==> src/rtl/varint_zigzag_encoder.sv <==
`default_nettype none
//------------------------------------------------------------------------------
// Module   : varint_zigzag_encoder
// Purpose  : Registered protobuf varint encoder with optional ZigZag
//            pre-encoding for sint32/sint64 fields. It accepts one 64-bit
//            field value per cycle and produces the varint byte image one
//            cycle later. Byte 0 is the least significant byte and is
//            emitted first.
// Ports    : clk         - clock; all state updates on the rising edge
//            reset       - synchronous, active-low reset
//            in_valid    - qualifies in_val, zz_en and is_32
//            in_val      - raw 64-bit field value
//            zz_en       - apply ZigZag encoding (sint32/sint64)
//            is_32       - treat the value as a 32-bit field
//            out_valid   - high one cycle after an accepted input
//            out_port    - varint image; byte k is out_port[8k+7:8k]
//            out_len     - number of meaningful bytes, 1..10
//            out_byte_en - per-byte enables, bit k = (k < out_len)
//                          (present only with VARINT_BYTE_MASK_EN)
// Options  : VARINT_BYTE_MASK_EN - adds the out_byte_en output
// Revision : 1.0 - initial release
//------------------------------------------------------------------------------
module varint_zigzag_encoder (
    input  logic        clk,
    input  logic        reset,
    input  logic        in_valid,
    input  logic [63:0] in_val,
    input  logic        zz_en,
    input  logic        is_32,
`ifdef VARINT_BYTE_MASK_EN
    output logic [9:0]  out_byte_en,
`endif
    output logic        out_valid,
    output logic [79:0] out_port,
    output logic [3:0]  out_len
);

    localparam int unsigned C_MAX_BYTES = 10;

    logic [63:0] w_n;
    logic [69:0] w_pad;
    logic [3:0]  w_len;
    logic [79:0] w_bytes;
    logic [9:0]  w_byte_en;

    logic        r_valid;
    logic [79:0] r_port;
    logic [3:0]  r_len;
    logic [9:0]  r_byte_en;

    // Normalisation. For 32-bit fields the upper word is discarded so that
    // sign-extended negative int32 values encode in 5 bytes, not 10.
    always_comb begin
        w_n = in_val;
        if (zz_en && is_32) begin
            w_n = {32'h0, (in_val[31:0] << 1) ^ {32{in_val[31]}}};
        end else if (zz_en) begin
            w_n = (in_val << 1) ^ {64{in_val[63]}};
        end else if (is_32) begin
            w_n = {32'h0, in_val[31:0]};
        end
    end

    // Pad to 70 bits so group 9 (bit 63 only) can be sliced like the others.
    assign w_pad = {6'b0, w_n};

    // Length is one past the highest nonzero 7-bit group; a zero value still
    // occupies one byte.
    always_comb begin
        w_len = 4'd1;
        for (int k = 1; k < C_MAX_BYTES; k++) begin
            if (w_pad[7*k +: 7] != 7'd0) begin
                w_len = 4'(k + 1);
            end
        end
    end

    // Bit 7 of each byte is the continuation flag: set on every byte except
    // the last meaningful one. Bytes beyond the length are forced to zero.
    always_comb begin
        w_bytes   = '0;
        w_byte_en = '0;
        for (int k = 0; k < C_MAX_BYTES; k++) begin
            if (4'(k) < w_len) begin
                w_bytes[8*k +: 8] = {(4'(k) < (w_len - 4'd1)), w_pad[7*k +: 7]};
                w_byte_en[k]      = 1'b1;
            end
        end
    end

    // Data registers only load on an accepted input so the last result stays
    // visible while the input stream idles.
    always_ff @(posedge clk) begin
        if (!reset) begin
            r_valid   <= 1'b0;
            r_port    <= '0;
            r_len     <= '0;
            r_byte_en <= '0;
        end else begin
            r_valid <= in_valid;
            if (in_valid) begin
                r_port    <= w_bytes;
                r_len     <= w_len;
                r_byte_en <= w_byte_en;
            end
        end
    end

    assign out_valid = r_valid;
    assign out_port  = r_port;
    assign out_len   = r_len;

`ifdef VARINT_BYTE_MASK_EN
    assign out_byte_en = r_byte_en;
`else
    // Without the byte-enable output the register is unobserved and is
    // removed by synthesis; this keeps the lint view free of unused bits.
    logic w_unused_byte_en;
    assign w_unused_byte_en = ^r_byte_en;
`endif

endmodule
`default_nettype wire

==> config.mk <==
export PLATFORM = ihp-sg13g2
export DESIGN_NAME = varint_zigzag_encoder
export DESIGN_NICKNAME = d
export VERILOG_FILES = /design/src/rtl/varint_zigzag_encoder.sv
export SDC_FILE = /design/constraint.sdc
export NUM_CORES = 1
export LEC_CHECK = 0
export BUFFER_PORTS_ARGS = -buffer_cell sg13g2_buf_1
export CAP_MARGIN = 10
export CORE_MARGIN = 24
export CORE_UTILIZATION = 45
export DETAILED_ROUTE_END_ITERATION = 10
export GPL_ROUTABILITY_DRIVEN = 0
export PLACE_DENSITY = 0.7
export SYNTH_ARGS = -nofsm -noshare
export SYNTH_HDL_FRONTEND = slang
export SYNTH_SLANG_ARGS = --single-unit
==> constraint.sdc <==
create_clock -name clk -period 1.8 [get_ports clk]
set_clock_uncertainty 0.15 [all_clocks]
set_input_delay 0 -clock clk [delete_from_list [all_inputs] [get_ports clk]]
set_output_delay 0 -clock clk [all_outputs]
set_load 0.005 [all_outputs]
# After elaboration in Yosys (flattened, before gate mapping)
# Cells that the tools add are included.
dict set report word_totals {
  mem_bits_rw 0
  output_inout_bits 85
  memories 0
  latchBits 0
  word_cells 57
  regBits 85
  rom_bits 0
}
dict set report op_classes {
  div_mod_pow 0
  n_eq_ne 0
  n_reduce_logical 9
  n_addsub 1
  mux 22
  n_mul 0
  n_shift 0
  n_bitwise 2
  n_lt_le_gt_ge 20
}
# op count
set ops {}
lappend ops {{$mux W64} 3}
lappend ops {{$mux W8} 10}
lappend ops {{$xor A64 B64 Y64} 1}
lappend ops {{$reduce_bool A7 Y1} 8}
lappend ops {{$lt A3 B4 Y1 const A} 8}
lappend ops {{$mux W4} 8}
lappend ops {{$xor A32 B32 Y32} 1}
lappend ops {{$lt A1 B4 Y1 const A} 4}
lappend ops {{$lt A2 B4 Y1 const A} 4}
lappend ops {{$lt A4 B4 Y1 const A} 4}
lappend ops {{$sub A4 B1 Y4 const B} 1}
lappend ops {{$mux W2} 1}
lappend ops {{$logic_and A1 B1 Y1} 1}

# Logic depth before layout (Yosys ltp)
# Gate-level depths: netlist of the first run.
dict set report logic_depth {
  word_depth 16
  ltp_mapped 11
}

# Worst setup path after synthesis of the first run
# Ideal clock, no wire load.
dict set report synth_timing {
  path_kind {input port to flip-flop}
  start {in is_32}
  end {reg r_len[1], in the netlist out_len[1]}
  path_buffers 3
  t_required_ns 1.522
  t_arrival_ns 1.113
  path_slack_ns 0.409
  stages 11
  path_cell_list {buf_4 > mux2_1 > buf_8 > buf_2 > nand2b_1 > a221oi_1 > nand4_1 > nor2_1 > o21ai_1 > a21oi_1 > a21oi_1}
}
dict set report synth_via {
  elab_chain_len 12
}
# item line
set synth_lines {}
lappend synth_lines {{start: declaration} 29} ;# input logic is_32,
lappend synth_lines {{$logic_and A1 B1 Y1} 55} ;# if (zz_en && is_32) begin
lappend synth_lines {{$mux W64 *} 55}
lappend synth_lines {{$reduce_bool A7 Y1} 72} ;# if (w_pad[7*k +: 7] != 7'd0) begin
lappend synth_lines {{$mux W2} 72}
lappend synth_lines {{$mux W4 (7 in series)} 72}
lappend synth_lines {{$mux W4 *} 72}
lappend synth_lines {{end signal: assignment} 103} ;# r_len <= w_len;
lappend synth_lines {{end: declaration} 48} ;# logic [3:0] r_len;
# Every way passes the cells marked *; elsewhere a longest branch is shown, timed or not.
# A chain may end at the register's enable or synchronous reset.

# Worst setup path after layout of the first run
dict set report layout_timing {
  start {in in_val[63]}
  end {reg r_port[21], in the netlist out_port[21]}
}
dict set report layout_via {
  elab_chain_len 15
}
# item line
set layout_lines {}
lappend layout_lines {{start: declaration} 27} ;# input logic [63:0] in_val,
lappend layout_lines {{$xor A64 B64 Y64} 58} ;# w_n = (in_val << 1) ^ {64{in_val[63]}};
lappend layout_lines {{$mux W64 *} 57} ;# end else if (zz_en) begin
lappend layout_lines {{$mux W64 *} 55}
lappend layout_lines {{$reduce_bool A7 Y1} 72}
lappend layout_lines {{$mux W2} 72}
lappend layout_lines {{$mux W4 (8 in series)} 72}
lappend layout_lines {{$lt A2 B4 Y1} 84} ;# if (4'(k) < w_len) begin
lappend layout_lines {{$mux W8 *} 84}
lappend layout_lines {{end signal: assignment} 102} ;# r_port <= w_bytes;
lappend layout_lines {{end: declaration} 47} ;# logic [79:0] r_port;
# Marked as above.

==> flow_summary.yaml, run 1 <==
cts:
  cts_tree: "done"
  clkLatencyLatePin_ns: 0.30
  path_clk_slew_ns: 0.03
  htreeDepth: 4
  numCtsBuffers: 17
  cts.path.max_buffers: 2
  cts-root-buf: "buf_8"
  cts_sinks: 76
worst_hold_path:
  hold_class: "input pin to flop"
  holdPathStages: 6
routing:
  drc: 0
  vias: 5630
  drt_iter0_drc: 355
  postRouteAntennaNets: 0
  totalWireLength_um: 25800
  dr.pass1.iters: 4
  avgRoutedWirePerCell_um: 25.6
  viasPerCell: 5.59
sta:
  relSlewSlack_pct: 86.2
  tns_ns: 0
  fin_ws_ns: 0.115
  setup_viol: 0
  rsz0062_at_grt: "no"
  final_hold_viol_count: 0
  fmax_ghz: 0.593
  drv_fanout: 1
  worst_pin_slew_ns: 0.347
  final-max-slew-violation-count: 0
  period_minus_slack_ns: 1.69
  min_period_over_period_pct: 93.6
layout:
  postLayoutCellArea_um2: 13400
  area_growth_pct: 40.5
  fin_util_pct: 66.0
  drive_gt1_share_pct: 3.97
  final_nets: 1074
  diodes: 0
floorplanning:
  start_util_pct: 47.0
  tap_cells: 0
  ios: 154
  die_h_um: 194
  die_w_um: 194
  dieArea_um2: 37500
  coreArea_um2: 20300
  core.rowCount: 37
logic_synthesis:
  synth_seq_cells: 76
  ys.flop_type: "dfrbpq_1"
  synth-seq-area-share_pct: 39.0
  syn-instance-count: 651
  synthTopCellsByCount: "120 x nor2_1, 76 x dfrbpq_1, 64 x a21oi_1, 52 x buf_1, 43 x nor3_1"
  synth_top_area_share_pct: 39.0
  yosys-top-cells-area: "dfrbpq_1 39%, nor2_1 9.1%, a21oi_1 6.1%"
  ys_warn_count: 1
  synth.most_common_cell: "nor2_1"
  yosysTopAreaCell: "dfrbpq_1"
  syn_area_per_cell_um2: 14.7
  syn_area_um2: 9560
  synth_cell_types: 34
critical_path:
  cp_max_fo: 8
  start_kind: "input pin"
  worstPathBufferInverterCount: 5
  path_common_cell: "buf_1"
  cp_slowest_cell: "dlygate4sd3_1"
  path_cells: "buf_1, mux2_1, buf_1, buf_1, buf_1, xor2_1, mux2_1, dlygate4sd3_1, nor2_1, nor3_1"
  cpPeakStageDelay_ns: 0.37
  worstSetupEndpointType: "flop"
  worst-path-stages: 10
  arrival_ns: 1.71
  path_class: "input pin to flop"
  crit_required_ns: 1.82
  crit_family: "buffers and inverters"
  reg2regPathDepth: 3
power:
  switchingPower_w: 0.00104
  p_leak_nw: 527
  p_clk_share_pct: 37.3
  combinationalPowerShare_pct: 15.7
  power_density_nw_per_um2: 387
  power_frac_seq_pct: 47.0
  peakVddDrop_uv: 15000
  p_sw_share_pct: 20.1
  p_int_w: 0.00415
global_routing:
  antenna_found_initial: 0
  grt_pass1_vias: 5833
  grt_max_degree: 17
  grt_usage_pct: 9.27
  grt-ovfl-total: 0
  grt_pass1_wl_um: 39600
placed_design:
  hpwl_um: 19800
  portBuffers: 146
  placed_area_um2: 11100
  dpl_worst_slack_ns: 0.0534
run_status:
  status: "complete, but fails checks"
  violations: "max-fanout violations"
flow_run:
  max_cap_violations: 0
-- tightest hold or removal path: cells and delay by family --
kind,cells,cell delay (ns)
AO/OA/AOI/OAI,2,0.14
AND/OR/NAND/NOR,1,0.04
buffers and inverters,3,0.26
-- flip-flops by register name (all words and copies together) (netlist names) --
| name | count |
|---|---|
| out_port | 72 |
| out_valid | 1 |
| out_len | 3 |
-- stage by stage --
step,hold slack (ns),total power (W),std cells
floorplan,0.00510,0.00289,732
global placement,0.0771,0.00307,892
detailed placement,0.0745,0.00310,892
CTS,0.0307,0.00521,1004
global route,0.0890,0.00538,1007
finish,0.0334,0.00520,1007
-- cell families after synthesis --
logic type	after synthesis	share of synthesized area (%)
AND/OR/NAND/NOR	280	25.3
buffers and inverters	78	7.86
other	2	0.152
flip-flops	76	39.0
XOR/XNOR	63	9.57
multiplexers	31	5.89
AO/OA/AOI/OAI	121	12.3
-- power by group through the flow --
stage | combinational (W) | clock, W | sequential (W)
after floorplan | 0.000428 | 0 | 0.00246
after global placement | 0.000619 | 0 | 0.00245
after detailed placement | 0.000640 | 0 | 0.00246
after CTS | 0.000800 | 0.00197 | 0.00244
after global routing | 0.000900 | 0.00203 | 0.00245
final | 0.000818 | 0.00194 | 0.00244
-- worst paths after layout --
check | from | endpoint | slack [ns]
max | in_val[63] | out_port[21]$_SDFFE_PN0P_ | 0.11
min | zz_en | out_port[53]$_SDFFE_PN0P_ | 0.03
max reg2reg | out_port[66]$_SDFFE_PN0P_ | out_port[66]$_SDFFE_PN0P_ | 0.82
min reg2reg | out_len[2]$_SDFFE_PN0P_ | out_len[2]$_SDFFE_PN0P_ | 0.15
-- layer usage --
layer | share of wire [%] | track usage, % | routed length (µm)
Metal2 | 51 | 23.4 | 13200
Metal3 | 44 | 14.4 | 11300
Metal4 | 5.0 | 0.288 | 1280
Metal5 | 0 | 0 | 0
-- final cells by class --
cell class / count / area, µm²
clock buffers: 17 / 749
clock inverters: 4 / 21.8
fillers: 1002 / 6920
inverters: 8 / 43.5
multi-input cells: 495 / 5070
flip-flops and latches: 76 / 3720
tie cells: 83 / 602
repair buffers: 324 / 3210
-- placed cells by master, fill, tap and decap left out, drive strengths merged --
cell type,n
a21oi,68
a221oi,4
a22oi,18
and2,6
and3,5
and4,6
buf,250
dfrbpq,76
dlygate4sd3,91
inv,12
mux2,31
nand2,32
nand2b,8
nand3,26
nand3b,2
nand4,7
nor2,120
nor2b,6
nor3,43
nor4,9
o21ai,31
or2,4
or3,3
or4,3
tiehi,76
tielo,7
xnor2,30
xor2,33
-- what timing repair did --
action | 4_1_cts | 5_1_grt
hold endpoints to repair | 74 | 0
setup buffers | 0 | 3
endpoints found under the setup margin | 0 | 5
hold buffers | 91 | 0
resized for setup | 0 | 2
Note: power is estimated with default switching activity, not from simulation.
==> run 2: changes to the inputs <==
- CORE_UTILIZATION: 45 -> 50
- PLACE_DENSITY: 0.7 -> 0.76
- SLEW_MARGIN: not set -> 20
==> run 2 against run 1 <==
  * The run still ends with max-fanout violations unresolved
  * Non-clock buffer count increased by 5
  * Clock power shrank 40%
  * Wire length shrank 0.38%
  * Power decreased by 15%
  * Fmax is 0.43% lower
  * Global-route usage up 0.59 points
  * Setup slack lost 0.0073 ns
  * Flip-flop and latch count unchanged
  * Hold slack better by 0.0020 ns
  * Die area decreased by 7.6%
  * Critical path type unchanged
==> flow_summary.yaml, run 2 (synthesis gave the netlist of run 1 again) <==
run_status:
  status: "complete, but fails checks"
  violations: "max-fanout violations"
cts:
  cts_tree: "done"
  clkLatencyLatePin_ns: 0.34
  htreeDepth: 4
  cts.path.max_buffers: 2
  path_clk_slew_ns: 0.04
  cts_sinks: 76
  cts-root-buf: "buf_4"
  numCtsBuffers: 17
critical_path:
  cp_max_fo: 4
  worstSetupEndpointType: "flop"
  cpPeakStageDelay_ns: 0.42
  arrival_ns: 1.75
  cp_slowest_cell: "dlygate4sd3_1"
  path_class: "input pin to flop"
  start_kind: "input pin"
  path_cells: "dlygate4sd3_1, nor2_1, dlygate4sd3_1, a21oi_1, a22oi_1, nand3_1, nor2_2, nand3_1, nor4_2, a21oi_1"
  crit_required_ns: 1.86
routing:
  dr_wl_metal3_um: 10800
  metal2_length_um: 13400
  avgRoutedWirePerCell_um: 25.4
  postRouteAntennaNets: 0
  totalWireLength_um: 25700
  metal4_length_um: 1510
  dr.pass1.iters: 4
  drt_iter0_drc: 357
  viasPerCell: 5.67
  vias: 5734
  drc: 0
floorplanning:
  start_util_pct: 52.3
  tap_cells: 0
  die_w_um: 186
  core.rowCount: 35
  coreArea_um2: 18300
  die_h_um: 186
  ios: 154
  dieArea_um2: 34700
sta:
  worst_pin_slew_ns: 0.272
  drv_fanout: 1
  min_period_over_period_pct: 94.0
  setup_viol: 0
  tns_ns: 0
  final_hold_viol_count: 0
  fin_ws_ns: 0.108
  rsz0062_at_grt: "no"
  final-max-slew-violation-count: 0
  relSlewSlack_pct: 89.1
  period_minus_slack_ns: 1.69
  holdWs_ns: 0.0354
  fmax_ghz: 0.591
global_routing:
  grt_pass1_vias: 5694
  grt_usage_pct: 9.86
  antenna_found_initial: 0
  grt_pass1_wl_um: 38600
  grt_max_degree: 17
  grt-ovfl-total: 0
power:
  p_leak_nw: 407
  p_total_w: 0.00444
  power_density_nw_per_um2: 337
  peakVddDrop_uv: 4500
placed_design:
  hpwl_um: 19300
  dpl_worst_slack_ns: 0.000432
  dp_cells: 893
  portBuffers: 146
layout:
  final_nets: 1079
  final_cell_mix: "224 x buf_1, 119 x nor2_1, 95 x dlygate4sd3_1"
  final_common_cell: "buf_1"
  largest_register_ffs: 72
  drive_gt1_share_pct: 3.56
  final_cell_count_no_fill: 1012
  diodes: 0
  area_growth_pct: 37.8
worst_hold_path:
  hold_class: "input pin to flop"
flow_run:
  max_cap_violations: 0
[run 2: repair_timing]
| action | CTS | global route |
|---|---|---|
| hold buffers | 96 | 0 |
| hold endpoints to repair | 76 | 0 |
| endpoints found under the setup margin | 0 | 9 |
| gates resized for setup | 0 | 5 |
| setup buffers | 0 | 4 |
[run 2: worst paths after layout]
check,from,endpoint,slack [ns],depth (start not counted)
min reg2reg,out_port[44]$_SDFFE_PN0P_,out_port[44]$_SDFFE_PN0P_,0.15,2
max reg2reg,out_port[66]$_SDFFE_PN0P_,out_port[66]$_SDFFE_PN0P_,0.80,3
min,is_32,out_port[35]$_SDFFE_PN0P_,0.04,6
max,in_val[46],out_port[7]$_SDFFE_PN0P_,0.11,10
[run 2: worst max-delay path: cells and delay by family]
family,cells,cell delay [ns]
and+or+nand+nor,5,0.69
AOI/OAI and AO/OA,3,0.25
buffers and inverters,2,0.80
[run 2: final cells by class]
type	count	area [µm²]
Tie cell	83	602
Inverter	8	43.5
Clock inverter	4	21.8
Clock buffer	17	392
Multi-Input combinational cell	495	5080
Sequential cell	76	3720
Fill cell	867	5120
Timing Repair Buffer	329	3310
[run 2: metrics by stage]
step / area [µm²] / util [%]
global placement: 11100 / 61.0
detailed placement: 11100 / 61.0
floorplan: 10100 / -
finish: 13200 / 72.0
CTS: 13100 / 71.8
global route: 13200 / 72.0
[run 2: power by group]
part	internal, W	switching [W]	total (W)
clock	0.000677	0.000496	0.00117
combinational	0.000418	0.000410	0.000829
sequential	0.00240	0.0000346	0.00244
total	0.00350	0.000941	0.00444
[run 2: per-layer routing]
| layer | global-route usage (%) | vias to the layer above | share of wire [%] |
|---|---|---|---|
| Metal1 | - | 2907 | - |
| Metal2 | 25.5 | 2604 | 52 |
| Metal3 | 14.8 | 221 | 42 |
| Metal4 | 0.392 | 2 | 5.8 |
| Metal5 | 0 | - | 0.023 |
==> run 3: changes to the inputs <==
- CORE_MARGIN: 24 -> not set
==> run 3 against run 2 <==
  * The flow finishes with violations (max-fanout violations, negative setup slack)
  * Sequential share of layout area is 0.15 points higher
  * Highest routed layer unchanged
  * Cell area is 0.54% lower
  * Final cell count is 0.69% lower
  * Largest power group unchanged
  * Fmax is 6.9% lower
  * Setup slack worse by 0.13 ns
  * First-iteration DRC count is 10% higher
  * Combinational power is 0.8% lower
  * Wire length is 2.9% lower
  * Hold slack worse by 0.011 ns
  * Clock-buffer cell count stayed put
==> flow_summary.yaml, run 3 (synthesis gave the netlist of run 1 again) <==
floorplanning:
  ios: 154
  die_w_um: 173
  die_h_um: 173
  coreArea_um2: 18700
  dieArea_um2: 30000
  start_util_pct: 51.0
  core.rowCount: 36
  tap_cells: 0
sta:
  period_minus_slack_ns: 1.82
  min_period_over_period_pct: 101
  worst_pin_slew_ns: 0.326
  fin_ws_ns: -0.0186
  final-max-slew-violation-count: 0
  drv_fanout: 1
  setup_viol: 1
  final_hold_viol_count: 0
  relSlewSlack_pct: 87.0
  fmax_ghz: 0.550
layout:
  drive_gt1_share_pct: 4.38
  final_cell_mix: "221 x buf_1, 117 x nor2_1, 89 x dlygate4sd3_1"
  final_nets: 1072
  largest_register_ffs: 72
  postLayoutCellArea_um2: 13100
  final_cell_count_no_fill: 1005
  final_common_cell: "buf_1"
  area_growth_pct: 37.1
  diodes: 0
power:
  power_density_nw_per_um2: 337
  switchingPower_w: 0.000928
  p_int_w: 0.00349
  p_clk_share_pct: 26.2
  p_sw_share_pct: 21.0
  combinationalPowerShare_pct: 18.6
  peakVddDrop_uv: 6470
  power_frac_seq_pct: 55.2
  p_leak_nw: 442
placed_design:
  portBuffers: 146
  placed_area_um2: 11100
  dpl_worst_slack_ns: 0.0720
  dp_cells: 895
  hpwl_um: 18400
cts:
  cts_sinks: 76
  htreeDepth: 4
  cts-root-buf: "buf_4"
  clkLatencyLatePin_ns: 0.34
  cts.path.max_buffers: 2
  numCtsBuffers: 17
  cts_tree: "done"
  path_clk_slew_ns: 0.03
routing:
  dr.pass1.iters: 4
  vias: 5807
  drc: 0
  dr_wl_metal3_um: 10400
  postRouteAntennaNets: 0
  totalWireLength_um: 25000
  metal4_length_um: 2090
  drt_iter0_drc: 393
  metal2_length_um: 12500
  viasPerCell: 5.78
  avgRoutedWirePerCell_um: 24.9
critical_path:
  cp_max_fo: 3
  crit_required_ns: 1.87
  arrival_ns: 1.89
  worstSetupEndpointType: "flop"
  path_class: "input pin to flop"
  start_kind: "input pin"
worst_hold_path:
  hold_class: "input pin to flop"
global_routing:
  antenna_found_initial: 0
  grt-ovfl-total: 0
  grt_pass1_vias: 5891
  grt_max_degree: 17
  grt_pass1_wl_um: 39500
  grt_usage_pct: 11.4
run_status:
  violations: "max-fanout violations, negative setup slack"
  status: "complete, but fails checks"
flow_run:
  max_cap_violations: 0
run 3: final cells by class:
type,instances,area (µm²)
clock buffers,17,392
multi-input cells,495,5130
flip-flops and latches,76,3720
clock inverters,4,21.8
fillers,883,5650
inverters,8,43.5
repair buffers,322,3190
tie cells,83,602
run 3: power by group through the flow:
stage | sequential [W] | clock (W) | combinational, W
final | 0.00244 | 0.00116 | 0.000822
after detailed placement | 0.00246 | 0 | 0.000631
after global routing | 0.00245 | 0.00124 | 0.000903
after global placement | 0.00246 | 0 | 0.000610
after CTS | 0.00244 | 0.00117 | 0.000796
after floorplan | 0.00246 | 0 | 0.000428
run 3: timing repair:
action	in CTS	in global routing
gates resized for setup	0	16
endpoints found under the hold margin	75	0
endpoints found under the setup margin	0	1
hold buffers	93	0
setup buffers	0	11
run 3: metal layers:
layer   global-route usage (%)  share of wire (%)  vias to the layer above
Metal1                       -                  -                     2896
Metal2                    29.2                 50                     2606
Metal3                    16.4                 42                      299
Metal4                    1.51                8.4                        6
Metal5                       0              0.028                        -
run 3: worst max-delay path: stages:
cell	delay (ns)
dlygate4sd3_1	0.36
buf_1	0.09
xnor2_1	0.11
a21oi_2	0.11
o21ai_1	0.12
nand3_1	0.18
nor2_2	0.11
nand3_1	0.14
nor4_2	0.21
nor3_2	0.06
dlygate4sd3_1	0.39
run 3: path summary, 6_finish.rpt:
check | from | slack [ns] | to | cells after the start
worst max register to register | out_port[23]$_SDFFE_PN0P_ | 0.81 | out_port[23]$_SDFFE_PN0P_ | 3
worst min-delay path | in_val[35] | 0.02 | out_port[40]$_SDFFE_PN0P_ | 5
worst max-delay path | in_val[36] | -0.02 | out_port[23]$_SDFFE_PN0P_ | 11
worst min register to register | out_port[52]$_SDFFE_PN0P_ | 0.15 | out_port[52]$_SDFFE_PN0P_ | 2
run 3: per-stage QoR:
step | util (%) | total power (W) | hold slack [ns] | setup TNS [ns]
6_report | 69.9 | 0.00442 | 0.0244 | -0.0186
5_1_grt | 69.9 | 0.00459 | 0.0282 | -0.0161
4_1_cts | 69.7 | 0.00441 | 0.00226 | 0
3_5_place_dp | 59.4 | 0.00309 | 0.0730 | 0
3_3_place_gp | 59.4 | 0.00307 | 0.0718 | 0
2_1_floorplan | - | 0.00289 | 0.00510 | 0
